This run uses the IHP SG13G2 PDK with a modified .lib file. The gates' delay, capacitance and power values were changed, so the results differ from those of the original IHP SG13G2. The other PDK files (.lef, .gds, wire RC) are unchanged.

<file path="src/rtl/control_sequencer.sv">
// Hardwired fetch/execute sequencer: walks T0..T5 per instruction and Moore-decodes
// the datapath control strobes from the current step and the instruction register.
`timescale 1ns/1ps

module control_sequencer #(
  parameter int unsigned CNT_W = 16
) (
  input  logic             Clock,
  input  logic             Reset,
  input  logic [31:0]      IR,
  input  logic             Mem_Ready,
  input  logic             Stop,
  output logic             PC_Out,
  output logic             ZLO_Out,
  output logic             MDR_Out,
  output logic             MAR_In,
  output logic             PC_In,
  output logic             MDR_In,
  output logic             IR_In,
  output logic             Y_In,
  output logic             Z_In,
  output logic             IncPC,
  output logic             Read,
  output logic [3:0]       CONTROL,
  output logic [15:0]      R_Out,
  output logic [15:0]      R_In,
  output logic             Run,
  output logic             Illegal,
  output logic [CNT_W-1:0] Instr_Count
);

  localparam int unsigned OP_W    = 5;
  localparam int unsigned REG_W   = 4;
  localparam int unsigned NUM_GPR = 16;
  localparam int unsigned CTRL_W  = 4;

  localparam logic [OP_W-1:0] OP_ADD  = 5'b00011;
  localparam logic [OP_W-1:0] OP_SUB  = 5'b00100;
  localparam logic [OP_W-1:0] OP_AND  = 5'b01001;
  localparam logic [OP_W-1:0] OP_OR   = 5'b01010;
  localparam logic [OP_W-1:0] OP_NOP  = 5'b11010;
  localparam logic [OP_W-1:0] OP_HALT = 5'b11011;

  localparam logic [CTRL_W-1:0] ALU_IDLE = 4'b0000;
  localparam logic [CTRL_W-1:0] ALU_ADD  = 4'b0001;
  localparam logic [CTRL_W-1:0] ALU_SUB  = 4'b0010;
  localparam logic [CTRL_W-1:0] ALU_AND  = 4'b0011;
  localparam logic [CTRL_W-1:0] ALU_OR   = 4'b0100;

  typedef enum logic [2:0] {
    ST_RST,
    ST_T0,
    ST_T1,
    ST_T2,
    ST_T3,
    ST_T4,
    ST_T5,
    ST_HALT
  } state_e;

  state_e           state_q, state_d;
  logic             stop_pending_q, stop_pending_d;
  logic [CNT_W-1:0] count_q, count_d;

  logic [OP_W-1:0]   opcode;
  logic [REG_W-1:0]  ra, rb, rc;
  logic [14:0]       unused_ir_low;
  logic              op_is_alu, op_is_nop, op_is_halt;
  logic [CTRL_W-1:0] alu_ctrl;
  logic              stop_seen_c;
  state_e            after_retire_c;

  assign opcode        = IR[31:27];
  assign ra            = IR[26:23];
  assign rb            = IR[22:19];
  assign rc            = IR[18:15];
  assign unused_ir_low = IR[14:0];

  function automatic logic [NUM_GPR-1:0] gpr_sel(input logic [REG_W-1:0] idx);
    return NUM_GPR'(1) << idx;
  endfunction

  // Opcode classification and ALU function select.
  always_comb begin
    op_is_alu  = 1'b0;
    op_is_nop  = 1'b0;
    op_is_halt = 1'b0;
    alu_ctrl   = ALU_IDLE;
    case (opcode)
      OP_ADD:  begin op_is_alu = 1'b1; alu_ctrl = ALU_ADD; end
      OP_SUB:  begin op_is_alu = 1'b1; alu_ctrl = ALU_SUB; end
      OP_AND:  begin op_is_alu = 1'b1; alu_ctrl = ALU_AND; end
      OP_OR:   begin op_is_alu = 1'b1; alu_ctrl = ALU_OR;  end
      OP_NOP:  op_is_nop  = 1'b1;
      OP_HALT: op_is_halt = 1'b1;
      default: ;
    endcase
  end

  // A stop raised in the retiring cycle itself still halts after this instruction.
  assign stop_seen_c    = stop_pending_q | Stop;
  assign after_retire_c = stop_seen_c ? ST_HALT : ST_T0;

  // Next-state and Moore strobe decode.
  always_comb begin
    state_d        = state_q;
    count_d        = count_q;
    stop_pending_d = stop_pending_q | Stop;
    PC_Out         = 1'b0;
    ZLO_Out        = 1'b0;
    MDR_Out        = 1'b0;
    MAR_In         = 1'b0;
    PC_In          = 1'b0;
    MDR_In         = 1'b0;
    IR_In          = 1'b0;
    Y_In           = 1'b0;
    Z_In           = 1'b0;
    IncPC          = 1'b0;
    Read           = 1'b0;
    CONTROL        = ALU_IDLE;
    R_Out          = '0;
    R_In           = '0;
    Run            = 1'b0;
    Illegal        = 1'b0;

    case (state_q)
      ST_RST: begin
        state_d = ST_T0;
      end
      ST_T0: begin
        Run     = 1'b1;
        PC_Out  = 1'b1;
        MAR_In  = 1'b1;
        IncPC   = 1'b1;
        Z_In    = 1'b1;
        state_d = ST_T1;
      end
      ST_T1: begin
        // Strobes stay up while waiting; reloading PC from an unchanged Z is harmless.
        Run     = 1'b1;
        ZLO_Out = 1'b1;
        PC_In   = 1'b1;
        Read    = 1'b1;
        MDR_In  = 1'b1;
        if (Mem_Ready) begin
          state_d = ST_T2;
        end
      end
      ST_T2: begin
        Run     = 1'b1;
        MDR_Out = 1'b1;
        IR_In   = 1'b1;
        state_d = ST_T3;
      end
      ST_T3: begin
        Run = 1'b1;
        if (op_is_alu) begin
          R_Out   = gpr_sel(rb);
          Y_In    = 1'b1;
          state_d = ST_T4;
        end else if (op_is_nop) begin
          count_d = count_q + CNT_W'(1);
          state_d = after_retire_c;
        end else if (op_is_halt) begin
          count_d = count_q + CNT_W'(1);
          state_d = ST_HALT;
        end else begin
          Illegal = 1'b1;
          state_d = after_retire_c;
        end
      end
      ST_T4: begin
        Run     = 1'b1;
        R_Out   = gpr_sel(rc);
        CONTROL = alu_ctrl;
        Z_In    = 1'b1;
        state_d = ST_T5;
      end
      ST_T5: begin
        Run     = 1'b1;
        ZLO_Out = 1'b1;
        R_In    = gpr_sel(ra);
        count_d = count_q + CNT_W'(1);
        state_d = after_retire_c;
      end
      ST_HALT: begin
        state_d = ST_HALT;
      end
      default: begin
        state_d = ST_RST;
      end
    endcase
  end

  // State, retired count and stop request; Reset wins over everything.
  always_ff @(posedge Clock) begin
    if (Reset) begin
      state_q        <= ST_RST;
      stop_pending_q <= 1'b0;
      count_q        <= '0;
    end else begin
      state_q        <= state_d;
      stop_pending_q <= stop_pending_d;
      count_q        <= count_d;
    end
  end

  assign Instr_Count = count_q;

  // Structural invariants of the strobe decode.
  always_ff @(posedge Clock) begin
    if (!Reset) begin
      assert ($onehot0(R_Out));
      assert ($onehot0(R_In));
      assert (Run || (R_Out == '0 && R_In == '0 && CONTROL == ALU_IDLE && !Illegal));
    end
  end

endmodule

</file>
<file path="config.mk">
export PLATFORM = ihp-sg13g2
export DESIGN_NAME = control_sequencer
export DESIGN_NICKNAME = d
export VERILOG_FILES = /design/src/rtl/control_sequencer.sv
export SDC_FILE = /design/constraint.sdc
export NUM_CORES = 1
export LEC_CHECK = 0
export BUFFER_PORTS_ARGS = -buffer_cell sg13g2_buf_2
export CORE_MARGIN = 20
export CORE_UTILIZATION = 35
export DETAILED_ROUTE_END_ITERATION = 7
export LIB_FILES = /design/modified/sg13g2_stdcell_typ_1p20V_25C.lib
export SKIP_CTS_REPAIR_TIMING = 1
export SLEW_MARGIN = 10
export SYNTH_ARGS = -nofsm -noshare
export SYNTH_HDL_FRONTEND = slang
export SYNTH_SLANG_ARGS = --single-unit
</file>
<file path="constraint.sdc">
create_clock -name Clock -period 1.8 [get_ports Clock]
set_clock_uncertainty 0.2 [all_clocks]
set_input_delay 0 -clock Clock [delete_from_list [all_inputs] [get_ports Clock]]
set_output_delay 0 -clock Clock [all_outputs]
set_load 0.005 [all_outputs]
</file>
<file path="ihp-sg13g2_excerpts/config.mk">
# Excerpt of ihp-sg13g2/config.mk
# The design's config.mk overrides what is set with ?=.
export DONT_USE_CELLS += \
sg13g2_lgcp_1 \
sg13g2_sighold \
sg13g2_slgcp_1 \
sg13g2_dfrbp_2
export MIN_ROUTING_LAYER    ?= Metal2
export MAX_ROUTING_LAYER    ?= Metal5
</file>
<file path="ihp-sg13g2_excerpts/tech.lef">
# Excerpt of ihp-sg13g2/lef/sg13g2_tech.lef
LAYER Metal1
  TYPE ROUTING ;
  DIRECTION HORIZONTAL ;
  PITCH 0.42 ;
  WIDTH 0.16 ;
END Metal1
LAYER Metal2
  TYPE ROUTING ;
  DIRECTION VERTICAL ;
  PITCH 0.48 ;
  WIDTH 0.20 ;
END Metal2
LAYER Metal3
  TYPE ROUTING ;
  DIRECTION HORIZONTAL ;
  PITCH 0.42 ;
  WIDTH 0.20 ;
END Metal3
LAYER Metal4
  TYPE ROUTING ;
  DIRECTION VERTICAL ;
  PITCH 0.48 ;
  WIDTH 0.20 ;
END Metal4
LAYER Metal5
  TYPE ROUTING ;
  DIRECTION HORIZONTAL ;
  PITCH 0.42 ;
  WIDTH 0.20 ;
END Metal5
# Excerpt of ihp-sg13g2/lef/sg13g2_stdcell.lef
SITE CoreSite
  CLASS CORE ;
  SIZE 0.48 BY 3.78 ;
END CoreSite
</file>
<file path="ihp-sg13g2_excerpts/setRC.tcl">
# Excerpt of ihp-sg13g2/setRC.tcl
# kohm/um and pF/um, for estimates until the routed wires are extracted.
set_layer_rc -layer Metal2 -resistance 2.53519E-03 -capacitance 1.69121E-04
set_layer_rc -layer Metal3 -resistance 1.54329E-03 -capacitance 1.82832E-04
set_layer_rc -layer Metal4 -resistance 6.31424E-04 -capacitance 1.66454E-04
set_layer_rc -layer Metal5 -resistance 6.84051E-04 -capacitance 8.57431E-05
set_wire_rc -signal -resistance 2.07259E-03 -capacitance 1.73072E-04
set_wire_rc -clock -resistance 2.48603E-03 -capacitance 1.44812E-04
</file>
<file path="ihp-sg13g2_excerpts/modified/cells.lib">
/* modified .lib: these are not the original PDK's values */
/* Excerpt of the modified library that the flow read. It holds, for a selection of cell families,
   the type with the most instances after synthesis (run 1). It also covers part of the worst setup
   path after synthesis (run 1). Some of that path's arcs have their delay table, with only the
   index points near the path's slews and loads. Of an arc's conditions, only those that set its
   delay on the path are kept. Further tables are examples, with their first few index points only.
   Other cells, attributes and tables are omitted. */
/* /design/modified/sg13g2_stdcell_typ_1p20V_25C.lib (modified) */
library (sg13g2_stdcell_typ_1p20V_25C) {
  delay_model : table_lookup;
  capacitive_load_unit (1,pf);
  leakage_power_unit : "1pW";
  time_unit : "1ns";
  voltage_unit : "1V";
  nom_voltage : 1.2;
  power_lut_template (POWER_7x7ds1) {
    variable_1 : input_transition_time;
    variable_2 : total_output_net_capacitance;
  }
  lu_table_template (TIMING_DELAY_7x7ds1) {
    variable_1 : input_net_transition;
    variable_2 : total_output_net_capacitance;
  }
  power_lut_template (passive_POWER_7x1ds1) {
    variable_1 : input_transition_time;
  }
  cell (sg13g2_a21oi_1) {
    area : 9.072;
    cell_leakage_power : 112.187;
    pin (Y) {
      direction : "output";
      function : "!((A1*A2)+B1)";
      timing () {
        related_pin : "A1";
        timing_sense : negative_unate;
        timing_type : combinational;
        cell_rise (TIMING_DELAY_7x7ds1) {
          index_1 ("0.0186, 0.0966");
          index_2 ("0.001, 0.0234, 0.039");
          values ( \
            "0.0820928, 0.31273, 0.470288", \
            "0.127134, 0.369533, 0.527833" \
          );
        }
      }
    }
    pin (A1) {
      direction : "input";
      capacitance : 0.00271253;
      rise_capacitance : 0.00268733;
      fall_capacitance : 0.00273773;
    }
    pin (A2) {
      direction : "input";
      capacitance : 0.00274454;
      rise_capacitance : 0.00278624;
      fall_capacitance : 0.00270284;
    }
    pin (B1) {
      direction : "input";
      capacitance : 0.00259046;
      rise_capacitance : 0.00265392;
      fall_capacitance : 0.00252701;
    }
  }
  cell (sg13g2_and2_1) {
    area : 9.072;
    cell_leakage_power : 83.9421;
    pin (X) {
      direction : "output";
      function : "(A*B)";
      timing () {
        related_pin : "A";
        timing_sense : positive_unate;
        timing_type : combinational;
        cell_rise (TIMING_DELAY_7x7ds1) {
          index_1 ("0.0186, 0.0966, 0.174");
          index_2 ("0.001, 0.0234");
          values ( \
            "0.0974573, 0.198571", \
            "0.144776, 0.24732", \
            "0.175828, 0.279587" \
          );
        }
      }
    }
    pin (A) {
      direction : "input";
      capacitance : 0.00246628;
      rise_capacitance : 0.00246804;
      fall_capacitance : 0.00246452;
    }
    pin (B) {
      direction : "input";
      capacitance : 0.00246004;
      rise_capacitance : 0.00251181;
      fall_capacitance : 0.00240826;
    }
  }
  cell (sg13g2_buf_1) {
    area : 7.2576;
    cell_leakage_power : 93.7694;
    pin (X) {
      direction : "output";
      function : "A";
    }
    pin (A) {
      direction : "input";
      capacitance : 0.00228602;
      rise_capacitance : 0.00231566;
      fall_capacitance : 0.00225639;
    }
  }
  cell (sg13g2_buf_4) {
    area : 14.5152;
    pin (X) {
      direction : "output";
      function : "A";
      timing () {
        related_pin : "A";
        timing_sense : positive_unate;
        timing_type : combinational;
        cell_fall (TIMING_DELAY_7x7ds1) {
          index_1 ("0.0186, 0.0966, 0.174, 0.3294");
          index_2 ("0.001, 0.0936");
          values ( \
            "0.0786802, 0.159574", \
            "0.125805, 0.207969", \
            "0.156901, 0.241694", \
            "0.201151, 0.292048" \
          );
        }
      }
    }
    pin (A) {
      direction : "input";
      capacitance : 0.00373917;
      rise_capacitance : 0.00389779;
      fall_capacitance : 0.00358056;
    }
  }
  cell (sg13g2_dfrbpq_1) {
    area : 48.9888;
    cell_leakage_power : 495.201;
    pin (Q) {
      direction : "output";
      function : "IQ";
      timing () {
        related_pin : "CLK";
        timing_sense : non_unate;
        timing_type : rising_edge;
        cell_rise (TIMING_DELAY_7x7ds1) {
          index_1 ("0.0186, 0.0966");
          index_2 ("0.001, 0.0234");
          values ( \
            "0.223526, 0.316825", \
            "0.277253, 0.371374" \
          );
        }
      }
    }
    pin (CLK) {
      direction : "input";
      capacitance : 0.00290816;
      rise_capacitance : 0.00311782;
      fall_capacitance : 0.00266357;
      internal_power () {
        rise_power (passive_POWER_7x1ds1) {
          index_1 ("0.0186, 0.0966");
          values ( \
            "0.00607574, 0.00586328" \
          );
        }
      }
    }
    pin (D) {
      direction : "input";
      capacitance : 0.0014906;
      rise_capacitance : 0.00148001;
      fall_capacitance : 0.00150121;
    }
    pin (RESET_B) {
      direction : "input";
      capacitance : 0.00534099;
      rise_capacitance : 0.00535142;
      fall_capacitance : 0.0053323;
    }
    ff (IQ,IQN) {
      clear : "RESET_B'";
      clocked_on : "CLK";
      next_state : "D";
    }
  }
  cell (sg13g2_inv_1) {
    area : 5.4432;
    cell_leakage_power : 48.5125;
    pin (Y) {
      direction : "output";
      function : "!(A)";
      timing () {
        related_pin : "A";
        timing_sense : negative_unate;
        timing_type : combinational;
        cell_rise (TIMING_DELAY_7x7ds1) {
          index_1 ("0.0186, 0.0966, 0.174");
          index_2 ("0.001, 0.0234");
          values ( \
            "0.0252946, 0.104423", \
            "0.0489951, 0.156676", \
            "0.0608349, 0.198067" \
          );
        }
      }
    }
    pin (A) {
      direction : "input";
      capacitance : 0.00286745;
      rise_capacitance : 0.0029192;
      fall_capacitance : 0.00281571;
    }
  }
  cell (sg13g2_mux2_1) {
    area : 18.144;
    cell_leakage_power : 194.608;
    pin (X) {
      direction : "output";
      function : "(!S*A0)+(S*A1)";
      timing () {
        related_pin : "S";
        timing_sense : negative_unate;
        timing_type : combinational;
        when : "(A0 * !A1)";
        cell_fall (TIMING_DELAY_7x7ds1) {
          index_1 ("0.0966, 0.174");
          index_2 ("0.001, 0.0234");
          values ( \
            "0.309586, 0.428395", \
            "0.347879, 0.466475" \
          );
        }
      }
    }
    pin (A0) {
      direction : "input";
      capacitance : 0.0020298;
      rise_capacitance : 0.0020608;
      fall_capacitance : 0.0019988;
    }
    pin (A1) {
      direction : "input";
      capacitance : 0.00210577;
      rise_capacitance : 0.00213664;
      fall_capacitance : 0.00207489;
    }
    pin (S) {
      direction : "input";
      capacitance : 0.00368673;
      rise_capacitance : 0.00372051;
      fall_capacitance : 0.00365294;
    }
  }
  cell (sg13g2_nand3_1) {
    area : 9.072;
    cell_leakage_power : 55.7983;
    pin (Y) {
      direction : "output";
      function : "!(A*B*C)";
    }
    pin (A) {
      direction : "input";
      capacitance : 0.00279338;
      rise_capacitance : 0.00282827;
      fall_capacitance : 0.00275849;
    }
    pin (B) {
      direction : "input";
      capacitance : 0.00291921;
      rise_capacitance : 0.00302146;
      fall_capacitance : 0.00281695;
    }
    pin (C) {
      direction : "input";
      capacitance : 0.00288979;
      rise_capacitance : 0.00300724;
      fall_capacitance : 0.00277235;
    }
  }
  cell (sg13g2_nand3b_1) {
    area : 12.7008;
    pin (Y) {
      direction : "output";
      function : "!(!A_N*B*C)";
      timing () {
        related_pin : "C";
        timing_sense : negative_unate;
        timing_type : combinational;
        cell_fall (TIMING_DELAY_7x7ds1) {
          index_1 ("0.0186, 0.0966");
          index_2 ("0.001, 0.0234");
          values ( \
            "0.0927614, 0.302319", \
            "0.131241, 0.349505" \
          );
        }
      }
    }
    pin (A_N) {
      direction : "input";
      capacitance : 0.00215588;
      rise_capacitance : 0.00218494;
      fall_capacitance : 0.00212681;
    }
    pin (B) {
      direction : "input";
      capacitance : 0.0028839;
      rise_capacitance : 0.00298643;
      fall_capacitance : 0.00278136;
    }
    pin (C) {
      direction : "input";
      capacitance : 0.00290014;
      rise_capacitance : 0.00301782;
      fall_capacitance : 0.00278247;
    }
  }
  cell (sg13g2_nor2_1) {
    area : 7.2576;
    cell_leakage_power : 59.7049;
    pin (Y) {
      direction : "output";
      function : "!(A+B)";
      internal_power () {
        related_pin : "B";
        rise_power (POWER_7x7ds1) {
          index_1 ("0.0186, 0.0966");
          index_2 ("0.001, 0.0234");
          values ( \
            "0.00199674, 0.00237021", \
            "0.00192217, 0.00214379" \
          );
        }
      }
    }
    pin (A) {
      direction : "input";
      capacitance : 0.00343597;
      rise_capacitance : 0.00340376;
      fall_capacitance : 0.00346817;
    }
    pin (B) {
      direction : "input";
      capacitance : 0.00329854;
      rise_capacitance : 0.00338183;
      fall_capacitance : 0.00321523;
    }
  }
  cell (sg13g2_nor4_2) {
    area : 21.7728;
    pin (Y) {
      direction : "output";
      function : "!(A+B+C+D)";
      timing () {
        related_pin : "C";
        timing_sense : negative_unate;
        timing_type : combinational;
        cell_rise (TIMING_DELAY_7x7ds1) {
          index_1 ("0.0186, 0.0966");
          index_2 ("0.001, 0.0468");
          values ( \
            "0.0914896, 0.366506", \
            "0.115165, 0.392629" \
          );
        }
      }
    }
    pin (A) {
      direction : "input";
      capacitance : 0.00650753;
      rise_capacitance : 0.00643236;
      fall_capacitance : 0.0065827;
    }
    pin (B) {
      direction : "input";
      capacitance : 0.00646039;
      rise_capacitance : 0.00644079;
      fall_capacitance : 0.00647998;
    }
    pin (C) {
      direction : "input";
      capacitance : 0.00640943;
      rise_capacitance : 0.00644117;
      fall_capacitance : 0.00637769;
    }
    pin (D) {
      direction : "input";
      capacitance : 0.00625339;
      rise_capacitance : 0.00646211;
      fall_capacitance : 0.00604466;
    }
  }
  cell (sg13g2_o21ai_1) {
    area : 9.072;
    cell_leakage_power : 78.5168;
    pin (Y) {
      direction : "output";
      function : "!((A1+A2)*B1)";
      timing () {
        related_pin : "A1";
        timing_sense : negative_unate;
        timing_type : combinational;
        cell_rise (TIMING_DELAY_7x7ds1) {
          index_1 ("0.0186, 0.0966");
          index_2 ("0.001, 0.0234");
          values ( \
            "0.0761993, 0.254935", \
            "0.108697, 0.291876" \
          );
        }
      }
      internal_power () {
        related_pin : "B1";
        rise_power (POWER_7x7ds1) {
          index_1 ("0.0186, 0.0966");
          index_2 ("0.001, 0.0234, 0.039");
          values ( \
            "0.00117378, 0.00152972, 0.00152444", \
            "0.00106748, 0.00136613, 0.00139314" \
          );
        }
      }
    }
    pin (A1) {
      direction : "input";
      capacitance : 0.00320297;
      rise_capacitance : 0.00329097;
      fall_capacitance : 0.00311497;
    }
    pin (A2) {
      direction : "input";
      capacitance : 0.00317357;
      rise_capacitance : 0.00335116;
      fall_capacitance : 0.00299598;
    }
    pin (B1) {
      direction : "input";
      capacitance : 0.00304915;
      rise_capacitance : 0.00313464;
      fall_capacitance : 0.00296366;
    }
  }
  cell (sg13g2_or2_1) {
    area : 9.072;
    pin (X) {
      direction : "output";
      function : "(A+B)";
      timing () {
        related_pin : "A";
        timing_sense : positive_unate;
        timing_type : combinational;
        cell_fall (TIMING_DELAY_7x7ds1) {
          index_1 ("0.0186, 0.0966, 0.174");
          index_2 ("0.001, 0.0234, 0.039");
          values ( \
            "0.164129, 0.278556, 0.342325", \
            "0.216096, 0.331978, 0.395804", \
            "0.252393, 0.371254, 0.43557" \
          );
        }
      }
    }
    pin (A) {
      direction : "input";
      capacitance : 0.00234531;
      rise_capacitance : 0.00233634;
      fall_capacitance : 0.00235428;
    }
    pin (B) {
      direction : "input";
      capacitance : 0.00218226;
      rise_capacitance : 0.00223151;
      fall_capacitance : 0.00213301;
    }
  }
  cell (sg13g2_or3_1) {
    area : 12.7008;
    cell_leakage_power : 87.7846;
    pin (X) {
      direction : "output";
      function : "(A+B+C)";
    }
    pin (A) {
      direction : "input";
      capacitance : 0.00246452;
      rise_capacitance : 0.00247457;
      fall_capacitance : 0.00245448;
    }
    pin (B) {
      direction : "input";
      capacitance : 0.00240125;
      rise_capacitance : 0.00243616;
      fall_capacitance : 0.00236634;
    }
    pin (C) {
      direction : "input";
      capacitance : 0.00228293;
      rise_capacitance : 0.00237442;
      fall_capacitance : 0.00219144;
    }
  }
  cell (sg13g2_tiehi) {
    area : 7.2576;
    cell_leakage_power : 30.1944;
    pin (L_HI) {
      direction : "output";
      function : "1";
    }
  }
  cell (sg13g2_xnor2_1) {
    area : 14.5152;
    cell_leakage_power : 167.5;
    pin (Y) {
      direction : "output";
      function : "!(A^B)";
      timing () {
        related_pin : "A";
        timing_sense : non_unate;
        timing_type : combinational;
        cell_rise (TIMING_DELAY_7x7ds1) {
          index_1 ("0.0186, 0.0966, 0.174");
          index_2 ("0.001, 0.0234");
          values ( \
            "0.0543961, 0.186415", \
            "0.0819378, 0.218583", \
            "0.0990472, 0.246367" \
          );
        }
      }
    }
    pin (A) {
      direction : "input";
      capacitance : 0.004385;
      rise_capacitance : 0.00441088;
      fall_capacitance : 0.00435911;
    }
    pin (B) {
      direction : "input";
      capacitance : 0.00396888;
      rise_capacitance : 0.0039855;
      fall_capacitance : 0.00395227;
    }
  }
}
</file>
(results with the modified .lib)
# Word-level counts from Yosys, hierarchy flattened
# Index checks and enable logic that the tools add are counted.
dict set report totals {
  ff_bits 20
  output_inout_bits 65
  elab_cells 61
}
dict set report op_classes {
  n_addsub 1
  eq_ne 16
  shift 3
  mux 30
  n_bitwise 1
  reduce_logical 7
}
# cell n
set op_table {}
lappend op_table {{16-bit two-way mux} 5}
lappend op_table {{16-bit case mux with 2 select lines} 2}
lappend op_table {{1-bit by 4-bit left shift with 16-bit output (first input constant)} 3}
lappend op_table {{3-bit case mux with 8 select lines} 1}
lappend op_table {{16-bit by 1-bit adder with 16-bit output (second input constant)} 1}
lappend op_table {{1-bit two-way mux} 15}
lappend op_table {{3-bit two-way mux} 5}
lappend op_table {{3-bit == test (second input constant)} 4}
lappend op_table {{3-bit case mux with 4 select lines} 1}
lappend op_table {{5-bit by 4-bit == test with 1-bit output (second input constant)} 2}
lappend op_table {{5-bit == test (second input constant)} 2}
lappend op_table {{3-bit by 2-bit == test with 1-bit output (second input constant)} 2}
lappend op_table {{6-bit OR reduction} 1}
lappend op_table {{5-bit by 2-bit == test with 1-bit output (second input constant)} 1}
lappend op_table {{5-bit by 3-bit == test with 1-bit output (second input constant)} 1}
lappend op_table {{4-bit two-way mux} 1}
lappend op_table {{2-bit != test (second input constant)} 2}
lappend op_table {{2-bit OR reduction} 2}
lappend op_table {{4-bit OR reduction} 1}
lappend op_table {{3-bit by 1-bit == test with 1-bit output (second input constant)} 1}
lappend op_table {{3-bit zero test} 1}
lappend op_table {{3-bit != test (second input constant)} 1}
lappend op_table {{3-bit AND reduction} 1}
lappend op_table {{2-bit nonzero test} 1}
lappend op_table {{1-bit bitwise OR} 1}

# Logic depth before layout (Yosys ltp)
# Gate-level depths: netlist (run 1).
dict set report logic_depth {
  ltp_word 6
  depth_mapped 6
}

# Worst setup path after synthesis (run 1)
# OpenSTA, ideal clock, no wires.
dict set report synth_path {
  path_type {reg2reg}
  from {register count_q[0] (netlist: Instr_Count[0])}
  to {register count_q[15] (netlist: Instr_Count[15])}
  arrival_time_ns 1.344
  required_time_ns 1.413
  slack_ns 0.069
  stages_incl_launch_ff 7
  path_buffers 2
  synth_period_minus_slack_ns 1.731
  path_cell_list {dfrbpq_1 -> nand3b_1 -> buf_4 -> or2_1 -> buf_4 -> nor4_2 -> mux2_1}
}
dict set report synth_via {
  elab_chain_len 5
}
# item line_no
set synth_lines {}
lappend synth_lines {{start: declaration} 63} ;# logic [CNT_W-1:0] count_q, count_d;
lappend synth_lines {{start signal: assignment} 204} ;# count_q <= count_d;
lappend synth_lines {{16-bit by 1-bit adder with 16-bit output (*)} {162, 165, 183}}
lappend synth_lines {{16-bit two-way mux} 164} ;# end else if (op_is_halt) begin
lappend synth_lines {{16-bit two-way mux} 161} ;# end else if (op_is_nop) begin
lappend synth_lines {{16-bit two-way mux} 157} ;# if (op_is_alu) begin
lappend synth_lines {{16-bit case mux with 2 select lines (*)} 126} ;# case (state_q)
# Every way passes the cells marked *; elsewhere a longest branch is shown, timed or not. The select of a mux whose other input is x is not followed.
# A chain may end at the register's enable or synchronous reset.

# Worst setup path in the final report (run 1)
dict set report layout_path {
  from {register state_q[0]}
  to {output R_Out[7]}
}
dict set report layout_via {
  elab_chain_len 2
  elab_cells_between_ends 3
  classes_between {eq/ne (2); mux (1)}
}
# item line_no
set layout_lines {}
lappend layout_lines {{start: declaration} 61} ;# state_e state_q, state_d;
lappend layout_lines {{start signal: assignment} 202} ;# state_q <= state_d;
lappend layout_lines {{3-bit == test} 126}
lappend layout_lines {{16-bit case mux with 2 select lines (*)} 126}
lappend layout_lines {{end: declaration} 25} ;# output logic [15:0] R_Out,
# Every way passes the cells marked *; elsewhere a longest branch is shown, timed or not.

# Cells and area after synthesis (run 1), for the excerpt's cell types
# cell_type n total_area_um2
set synth_cell_usage {}
lappend synth_cell_usage {nor2_1 39 283.0}
lappend synth_cell_usage {o21ai_1 25 226.8}
lappend synth_cell_usage {nand3_1 21 190.5}
lappend synth_cell_usage {dfrbpq_1 20 979.8}
lappend synth_cell_usage {mux2_1 12 217.7}
lappend synth_cell_usage {buf_1 12 87.1}
lappend synth_cell_usage {a21oi_1 10 90.7}
lappend synth_cell_usage {inv_1 9 49.0}
lappend synth_cell_usage {nor4_2 7 152.4}
lappend synth_cell_usage {and2_1 6 54.4}
lappend synth_cell_usage {buf_4 5 72.6}
lappend synth_cell_usage {or3_1 5 63.5}
lappend synth_cell_usage {nand3b_1 4 50.8}
lappend synth_cell_usage {or2_1 4 36.3}
lappend synth_cell_usage {xnor2_1 1 14.5}
lappend synth_cell_usage {tiehi 1 7.3}
lappend synth_cell_usage {{types not in the excerpt (14)} 90 840.0}
lappend synth_cell_usage {{all cells} 271 3416.4}

# Cell delays on the worst setup path before layout (run 1)
# OpenSTA, ideal clock, no wires.
dict set report synth_launch {
  path_type {reg2reg}
  launch_clock_arrival_ns 0.0000
}
# cell_type arc edge_in_out in_slew_ns fanout output_load_pF arc_delay_ns t_out_ns
set synth_arcs {}
lappend synth_arcs {dfrbpq_1 {CLK to Q} {rise to rise} 0.0000 4 0.0136 0.2632 0.2632}
lappend synth_arcs {nand3b_1 {C to Y} {rise to fall} 0.0938 1 0.0036 0.1550 0.4182}
lappend synth_arcs {buf_4 {A to X} {fall to fall} 0.0973 9 0.0250 0.1474 0.5656}
lappend synth_arcs {or2_1 {A to X} {fall to fall} 0.0456 1 0.0036 0.1953 0.7609}
lappend synth_arcs {buf_4 {A to X} {fall to fall} 0.0548 8 0.0465 0.1406 0.9015}
lappend synth_arcs {nor4_2 {C to Y} {fall to rise} 0.0634 1 0.0037 0.1215 1.0230}
lappend synth_arcs {mux2_1 {S to X} {rise to fall} 0.1140 1 0.0015 0.3208 1.3439}
dict set report synth_path_end {
  arrival_time_ns 1.3439
  required_time_ns 1.4127
  slack_ns 0.0688
}

(results with the modified .lib)
==> run_results.csv, run 1 <==
group,metric,value,unit
min_path,hold_depth,5,
yosys,synth_top_cell_area_share,28.7,%
yosys,netlist_area,3420,µm²
power_and_ir_drop,total_power,704,µW
cells_and_area,diodes,0,
route,route.vias.total,2190,
outcome,run_status,"complete, but fails checks",
global_route,grt_pass1_vias,2122,
cells_and_area,drive_gt1_share,29.1,%
power_and_ir_drop,leakage,174,nW
timing,hold_violations,0,
cells_and_area,nFillCells,596,
setup_path,crit_top_cell,"buf_2",
placed_design,dp.final_hpwl,6980,µm
cts,root_buffer,"buf_4",
global_route,antenna_found_initial,0,
setup_path,critPathMaxStageDelay,0.27,ns
route,drt-total-wl,8590,µm
yosys,ys_ff_latch,20,
yosys,yosys_warnings,1,
floorplan,rows,25,
timing,max_slew_margin,87.8,%
floorplan,n_tap_cell,0,
floorplan,dieArea,19300,µm²
cells_and_area,fin_cells,419,
setup_path,worstSetupPathType,"register to primary output",
timing,clock.fmax,543,MHz
timing,drv_fanout,0,
placed_design,gp_congestion,0.576,
timing,worst_slew_pin_slew,0.307,ns
floorplan,dieHeight,139,µm
placed_design,placed_area,4430,µm²
route,ant_nets,0,
yosys,synth.avg_cell_area,12.6,µm²
floorplan,start_util,36.7,%
setup_path,path_cells,"buf_2, nand2b_2, nor2_2, buf_1, nand4_1, o21ai_1, buf_2",
timing,finalCritPeriodShare,102,%
route,route.detailed.drc,0,
cts,numCtsBuffers,5,
min_path,hold_path.class,"input pin to register",
route,dr.pass1.iters,4,
cells_and_area,area_growth,40.0,%
yosys,yosys-top-cells-area,"dfrbpq_1 (29%), nor2_1 (8.3%), o21ai_1 (6.6%)",
placed_design,port_buffers,84,
cts,cts.htree.levels,2,
yosys,synth_cell_types,30,
timing,rsz0062_at_grt,"yes",
setup_path,cp.required,1.60,ns
cts,clock_latency,0.24,ns
route,dr.first_iter.drc_count,98,
floorplan,die_w,139,µm
setup_path,critPathLaunchType,"register",
power_and_ir_drop,powerDensity,147,nW/µm²
setup_path,critPathSlowestCell,"dfrbpq_1",
setup_path,rrSetupSlack,0.04,ns
cts,cts_tree,"built",
timing,post-route-min-period,1.84,ns
timing,finalSetupViolCount,2,
global_route,grt_pass1_wl,12600,µm
global_route,overflow,0,
yosys,syn_inst,271,
global_route,grt_max_degree,9,
timing,setup_ws,-0.0407,ns
floorplan,core,9300,µm²
flow_run,maxCapViolCount,0,
cts,clockBufferDepth,2,
route,viasPerCell,5.23,
power_and_ir_drop,peakVddDrop,2.40,mV
setup_path,cp.arrival,1.64,ns
cts,clkTransAtPathRegs,0.06,ns
yosys,ys_seq_area_share,28.7,%
outcome,violations,"setup timing",
global_route,track_usage,5.62,%
setup_path,worst-path-max-fanout,6,
floorplan,io_pins,101,
timing,drv_slew,0,
route,wl_per_cell,20.5,µm
cells_and_area,design_area,4780,µm²
placed_design,dp.cells,393,
cells_and_area,fin_nets,457,
setup_path,reg2reg_depth,6,
yosys,yosys.area.top_type,"dfrbpq_1",
setup_path,crit_path_end_kind,"primary output",
cts,cts_sinks,20,
[layout make-up]
cell class | instances | area (µm²) | share of cell area, %
Timing Repair Buffer | 146 | 1310 | 27.4
Tie cell | 21 | 152 | 3.19
Inverter | 9 | 49.0 | 1.02
Clock buffer | 5 | 72.6 | 1.52
Sequential cell | 20 | 980 | 20.5
Multi-Input combinational cell | 218 | 2220 | 46.4
[Yosys cell counts (all sizes together)]
| cell type | count |
|---|---|
| a21o | 2 |
| a21oi | 10 |
| a221oi | 2 |
| a22oi | 2 |
| and2 | 6 |
| and4 | 1 |
| buf | 22 |
| dfrbpq | 20 |
| inv | 9 |
| mux2 | 12 |
| nand2 | 21 |
| nand2b | 7 |
| nand3 | 21 |
| nand3b | 4 |
| nand4 | 7 |
| nor2 | 40 |
| nor2b | 22 |
| nor3 | 13 |
| nor4 | 13 |
| o21ai | 25 |
| or2 | 4 |
| or3 | 5 |
| tiehi | 1 |
| tielo | 1 |
| xnor2 | 1 |
[layout by cell type, fill, tap and decap left out, types with 3 or more instances in the layout]
cell type      Yosys  routed
nor4_2             7       9
nand2_1           21      21
buf_2              5      96
nand4_1            7       7
nand2b_1           5       5
or3_1              5       5
o21ai_1           25      25
nor2_1            39      38
mux2_1            12      12
nand3_1           21      21
nand3b_1           4       4
buf_4              5       7
inv_1              9       9
dfrbpq_1          20      20
nor2b_1           22      22
nor4_1             6       4
nor3_2             0       3
a21oi_1           10       9
buf_1             12      43
or2_1              4       4
dlygate4sd3_1      0       3
tiehi              1      20
and2_1             6       6
nor3_1            13      10
[worst max-delay path, delay by kind of cell (launching register included)]
kind	cells	cell delay, ns
simple gates	3	0.56
buf+inv	3	0.41
flops	1	0.27
compound gates	1	0.17
[kinds of logic after synthesis]
family / Yosys count / synth area share (%)
other cells: 2 / 0.425
xor+xnor: 1 / 0.425
buf+inv: 31 / 7.44
simple gates: 164 / 45.1
compound gates: 41 / 11.5
flops: 20 / 28.7
mux: 12 / 6.37
[worst paths after layout]
path,from,endpoint
min reg2reg,stop_pending_q$_SDFF_PP0_,stop_pending_q$_SDFF_PP0_
max,state_q[0]$_SDFFE_PP0P_,R_Out[7]
min,IR[30],state_q[1]$_SDFFE_PP0P_
max reg2reg,state_q[0]$_SDFFE_PP0P_,Instr_Count[6]$_SDFFE_PP0P_
[flip-flops by register name (all words and copies together), names as in the netlist]
name            count
Instr_Count        16
state_q             3
stop_pending_q      1
[stage by stage]
step	util, %	setup TNS [ns]	worst slack [ns]	hold slack (ns)
global route	51.4	-2.85	-0.151	0.0503
detailed placement	47.7	0	0.0817	0.0531
finish	51.4	-0.0559	-0.0407	0.0344
CTS	48.4	-1.97	-0.158	-0.211
global placement	47.7	0	0.106	0.0492
floorplan	-	0	0.0688	-0.171
[where the power goes]
group / switching, mW / internal, mW
clock network: 0.101 / 0.0948
registers: 0.00362 / 0.334
logic: 0.107 / 0.0635
[routing by layer]
| layer | global-route usage (%) | part of all wire [%] | vias up | wire (µm) |
|---|---|---|---|---|
| Metal5 | 0 | 0 | - | 0 |
| Metal4 | 0 | 1.8 | 0 | 155 |
| Metal3 | 8.87 | 42 | 37 | 3640 |
| Metal2 | 14.3 | 56 | 930 | 4790 |
| Metal1 | - | - | 1223 | - |
Note: power is estimated with default switching activity, not from simulation.
==> run 2, diff against run 1 <==
--- a/config.mk
+++ b/config.mk
@@ -6,10 +6,12 @@
 export NUM_CORES = 1
 export LEC_CHECK = 0
 export BUFFER_PORTS_ARGS = -buffer_cell sg13g2_buf_2
+export CORE_ASPECT_RATIO = 0.9
 export CORE_MARGIN = 20
-export CORE_UTILIZATION = 35
+export CORE_UTILIZATION = 45
 export DETAILED_ROUTE_END_ITERATION = 7
 export LIB_FILES = /design/modified/sg13g2_stdcell_typ_1p20V_25C.lib
+export PLACE_DENSITY_LB_ADDON = 0.25
 export SKIP_CTS_REPAIR_TIMING = 1
 export SLEW_MARGIN = 10
 export SYNTH_ARGS = -nofsm -noshare
(results with the modified .lib)
==> run_results.csv, run 2 (same netlist as run 1, synthesis figures left out) <==
group,metric,value,unit
route,viasPerCell,5.40,
cells_and_area,diodes,0,
placed_design,pre_cts_ws,0.0474,ns
placed_design,port_buffers,84,
cts,clockBufferDepth,2,
placed_design,gp_congestion,0.565,
power_and_ir_drop,switching_share,29.5,%
power_and_ir_drop,power_switching,208,µW
floorplan,dieHeight,123,µm
setup_path,r2r_end,"Instr_Count[14]$_SDFFE_PP0P_",
floorplan,rows,21,
floorplan,core,7280,µm²
setup_path,rrSetupSlack,0.07,ns
global_route,grt_pass1_wl,13000,µm
cells_and_area,largest_register_ffs,16,
timing,clock.fmax,556,MHz
setup_path,endpoint,"R_In[8]",
flow_run,maxCapViolCount,0,
setup_path,cp-startpoint,"state_q[0]$_SDFFE_PP0P_",
timing,finalSetupViolCount,0,
cts,numCtsBuffers,5,
route,route.vias.total,2234,
route,dr.first_iter.drc_count,108,
timing,rsz0062_at_grt,"yes",
setup_path,critPathLaunchType,"register",
cts,cts.htree.levels,2,
global_route,grt_pass1_vias,2097,
timing,hold_violations,0,
cts,clkTransAtPathRegs,0.05,ns
power_and_ir_drop,leakage,112,nW
outcome,run_status,"finished, final reports clean",
route,drt-total-wl,8700,µm
timing,drv_slew,0,
timing,finalCritPeriodShare,100,%
floorplan,io_pins,101,
setup_path,crit_path_end_kind,"primary output",
power_and_ir_drop,comb_power_share,25.2,%
timing,post-route-min-period,1.80,ns
cells_and_area,final_common_cell,"buf_2",
timing,max_slew_margin,89.2,%
cts,root_buffer,"buf_4",
global_route,grt_max_degree,9,
min_path,hold_path.class,"input pin to register",
power_and_ir_drop,pwr-share-clk,27.1,%
setup_path,r2r-start,"state_q[0]$_SDFFE_PP0P_",
floorplan,dieArea,16200,µm²
setup_path,cp.required,1.60,ns
global_route,overflow,0,
cells_and_area,drive_gt1_share,29.5,%
route,dr.pass1.iters,4,
global_route,antenna_found_initial,0,
placed_design,placed_area,4420,µm²
power_and_ir_drop,power_frac_seq,47.7,%
cells_and_area,finish.utilization,65.3,%
setup_path,worst-path-max-fanout,4,
route,ant_nets,0,
route,route.detailed.drc,0,
floorplan,n_tap_cell,0,
power_and_ir_drop,powerDensity,149,nW/µm²
cells_and_area,area_growth,39.0,%
setup_path,worstSetupPathType,"register to primary output",
power_and_ir_drop,total_power,706,µW
timing,worst_slew_pin_slew,0.271,ns
setup_path,cp.arrival,1.60,ns
placed_design,dp.final_hpwl,7030,µm
cells_and_area,design_area,4750,µm²
timing,fin_setup_tns,0,ns
power_and_ir_drop,intPower,498,µW
floorplan,die_w,132,µm
floorplan,start_util,46.9,%
power_and_ir_drop,peakVddDrop,1.00,mV
global_route,track_usage,6.85,%
route,wl_per_cell,21.0,µm
timing,drv_fanout,0,
cts,cts_tree,"built",
cells_and_area,final_cell_mix,"buf_2 (95), nor2_1 (38), buf_1 (38)",
cells_and_area,fin_nets,452,
cts,clock_latency,0.24,ns
timing,setup_ws,0.000314,ns
setup_path,reg2reg_depth,5,
cts,cts_sinks,20,
[run 2: changes by cell type in the layout (fill, tap and decap cells not counted), sizes merged]
cell,previous run,this run
buf,148,143
[run 2: area by class of cell]
cell class | count | area (µm²)
Sequential cell | 20 | 982
Fill cell | 408 | 2530
Tie cell | 21 | 152
Inverter | 9 | 49.0
Timing Repair Buffer | 141 | 1290
Clock buffer | 5 | 72.6
Multi-Input combinational cell | 218 | 2210
[run 2: worst min-delay path by stage]
| stage | to | start | depth (start not counted) | slack, ns |
|---|---|---|---|---|
| CTS | stop_pending_q$_SDFF_PP0_ | Stop | 3 | -0.20 |
| detailed placement | R_In[8] | IR[23] | 3 | 0.05 |
| global placement | stop_pending_q$_SDFF_PP0_ | Stop | 3 | 0.05 |
| global route | state_q[1]$_SDFFE_PP0P_ | IR[31] | 3 | 0.06 |
| finish | state_q[1]$_SDFFE_PP0P_ | IR[31] | 3 | 0.02 |
| floorplan | R_In[4] | IR[23] | 1 | -0.17 |
[run 2: power by group through the flow]
stage	combinational (mW)	clock, mW	sequential, mW
after global routing	0.197	0.210	0.337
after detailed placement	0.163	0	0.342
after floorplan	0.0927	0	0.341
after global placement	0.160	0	0.341
final	0.178	0.191	0.337
after CTS	0.164	0.198	0.337
[run 2: routing by layer]
metal | share of wire, % | track usage [%] | up-vias | wire [µm]
Metal1 | - | - | 1220 | -
Metal2 | 59 | 18.9 | 971 | 5160
Metal4 | 2.2 | 0 | 0 | 191
Metal5 | 0 | 0 | - | 0
Metal3 | 38 | 9.63 | 43 | 3350
[run 2: through the flow]
step	hold slack, ns	cells
2_1_floorplan	-0.171	290
3_5_place_dp	0.0541	390
6_report	0.0228	414
5_1_grt	0.0583	414
3_3_place_gp	0.0498	390
4_1_cts	-0.202	395
[run 2: worst max-delay path: stages, from the launching register on]
cell      delay, ns
dfrbpq_1       0.26
buf_2          0.11
nand2b_2       0.19
buf_2          0.15
nor2_2         0.08
nand3b_1       0.18
buf_2          0.17
nor3_1         0.09
buf_2          0.12
==> run 3, diff against run 2 <==
--- a/config.mk
+++ b/config.mk
@@ -11,7 +11,7 @@
 export CORE_UTILIZATION = 45
 export DETAILED_ROUTE_END_ITERATION = 7
 export LIB_FILES = /design/modified/sg13g2_stdcell_typ_1p20V_25C.lib
-export PLACE_DENSITY_LB_ADDON = 0.25
+export PLACE_DENSITY = 0.79
 export SKIP_CTS_REPAIR_TIMING = 1
 export SLEW_MARGIN = 10
 export SYNTH_ARGS = -nofsm -noshare
(results with the modified .lib)
==> run_results.csv, run 3 (same netlist as run 1, synthesis figures left out) <==
group,metric,value,unit
route,route.vias.total,2183,
flow_run,maxCapViolCount,0,
cells_and_area,diodes,0,
setup_path,worst-path-max-fanout,4,
min_path,hold_depth,3,
setup_path,cp.arrival,1.67,ns
global_route,metal2_usage,17.8,%
timing,rsz0062_at_grt,"yes",
timing,finalSetupViolCount,7,
power_and_ir_drop,total_power,696,µW
cts,clockBufferDepth,2,
cells_and_area,final_cell_mix,"buf_2 (90), nor2_1 (38), buf_1 (34)",
outcome,run_status,"complete, but fails checks",
route,ant_nets,0,
cts,clkTransAtPathRegs,0.05,ns
global_route,top_usage_layer,"Metal2",
floorplan,start_util,46.9,%
setup_path,r2r-start,"state_q[0]$_SDFFE_PP0P_",
power_and_ir_drop,leakage,114,nW
timing,setup_ws,-0.0658,ns
global_route,overflow,0,
cells_and_area,fin_nets,444,
route,drt-total-wl,8570,µm
route,dr.pass1.iters,4,
timing,drv_fanout,0,
global_route,antenna_found_initial,0,
cells_and_area,multiInputGateArea,2210,µm²
timing,clock.fmax,536,MHz
cts,cts.htree.levels,2,
route,wl_per_cell,21.1,µm
global_route,grt_util_metal3,10.0,%
min_path,worstHoldStart,"IR[31]",
timing,max_slew_margin,88.5,%
route,viasPerCell,5.38,
floorplan,io_pins,101,
timing,fin_setup_tns,-0.214,ns
global_route,track_usage,6.74,%
min_path,hold_path.class,"input pin to register",
placed_design,dp.final_hpwl,7030,µm
floorplan,n_tap_cell,0,
cts,cts_tree,"built",
power_and_ir_drop,powerDensity,149,nW/µm²
cells_and_area,drive_gt1_share,29.1,%
global_route,grt_pass1_wl,12700,µm
timing,drv_slew,0,
floorplan,die_w,132,µm
floorplan,dieHeight,123,µm
cells_and_area,nFillCells,406,
timing,finalCritPeriodShare,104,%
setup_path,worstSetupPathType,"register to primary output",
setup_path,crit_path_end_kind,"primary output",
setup_path,rrSetupSlack,0.02,ns
cts,numCtsBuffers,5,
cts,cts_sinks,20,
setup_path,reg2reg_depth,5,
route,route.detailed.drc,0,
placed_design,gp_congestion,0.574,
cells_and_area,final_common_cell,"buf_2",
global_route,grt_pass1_vias,2034,
outcome,violations,"setup timing",
setup_path,critPathLaunchType,"register",
floorplan,core,7280,µm²
global_route,grt_use_metal4,0,%
timing,hold_violations,0,
global_route,grt_max_degree,9,
cells_and_area,largest_register_ffs,16,
floorplan,dieArea,16200,µm²
cells_and_area,register_area,982,µm²
cts,root_buffer,"buf_4",
power_and_ir_drop,peakVddDrop,1.58,mV
min_path,whs_endpoint,"state_q[1]$_SDFFE_PP0P_",
timing,worst_slew_pin_slew,0.289,ns
setup_path,r2r_end,"Instr_Count[6]$_SDFFE_PP0P_",
cells_and_area,area_growth,36.5,%
floorplan,rows,21,
timing,post-route-min-period,1.87,ns
route,dr.first_iter.drc_count,82,
setup_path,cp.required,1.60,ns
placed_design,port_buffers,84,
cts,clock_latency,0.24,ns
## run 3: changes by cell type in the layout (fill, tap and decap cells not counted), sizes merged
cell,change
buf,-8
## run 3: per-layer routing
| metal | wire length [µm] | part of all wire [%] |
|---|---|---|
| Metal4 | 94 | 1.1 |
| Metal5 | 0 | 0 |
| Metal2 | 4850 | 57 |
| Metal3 | 3630 | 42 |
## run 3: through the flow
| step | setup slack [ns] | cells | util, % | area, µm² | hold slack (ns) |
|---|---|---|---|---|---|
| after CTS | -0.174 | 391 | 61.1 | 4450 | -0.198 |
| final | -0.0658 | 406 | 64.1 | 4660 | 0.0254 |
| after floorplan | 0.0688 | 290 | - | 3550 | -0.171 |
| after detailed placement | 0.0105 | 386 | 60.1 | 4370 | 0.0557 |
| after global routing | -0.152 | 406 | 64.1 | 4660 | 0.0535 |
| after global placement | 0.0653 | 386 | 60.1 | 4370 | 0.0514 |
## run 3: critical path, cell delays in order (launching register included)
cell      delay [ns]
dfrbpq_1        0.26
buf_2           0.11
nand2b_2        0.21
buf_2           0.15
nor2_2          0.07
nand3b_1        0.28
buf_1           0.17
nor2_1          0.06
buf_2           0.11
## run 3: power breakdown
part / internal (mW) / switching (mW) / total [mW]
clock: 0.0947 / 0.0971 / 0.192
sequential: 0.335 / 0.00363 / 0.338
combinational: 0.0606 / 0.105 / 0.166
total: 0.490 / 0.206 / 0.696
## run 3: area by class of cell
cell class / count / share of cell area, %
clock buffers: 5 / 1.56
inverters: 9 / 1.05
flip-flops and latches: 20 / 21.1
tie cells: 21 / 3.27
multi-input cells: 218 / 47.4
repair buffers: 133 / 25.7
## run 3: worst max-delay path by stage
stage / cells past startpoint / slack, ns / endpoint / from
after CTS: 6 / -0.17 / R_In[0] / state_q[1]$_SDFFE_PP0P_
after global placement: 4 / 0.07 / Instr_Count[6]$_SDFFE_PP0P_ / Instr_Count[4]$_SDFFE_PP0P_
after global routing: 7 / -0.15 / R_In[4] / state_q[0]$_SDFFE_PP0P_
final: 8 / -0.07 / R_In[5] / state_q[0]$_SDFFE_PP0P_
after detailed placement: 4 / 0.01 / Instr_Count[6]$_SDFFE_PP0P_ / Instr_Count[2]$_SDFFE_PP0P_
after floorplan: 6 / 0.07 / Instr_Count[15]$_SDFFE_PP0P_ / Instr_Count[0]$_SDFFE_PP0P_
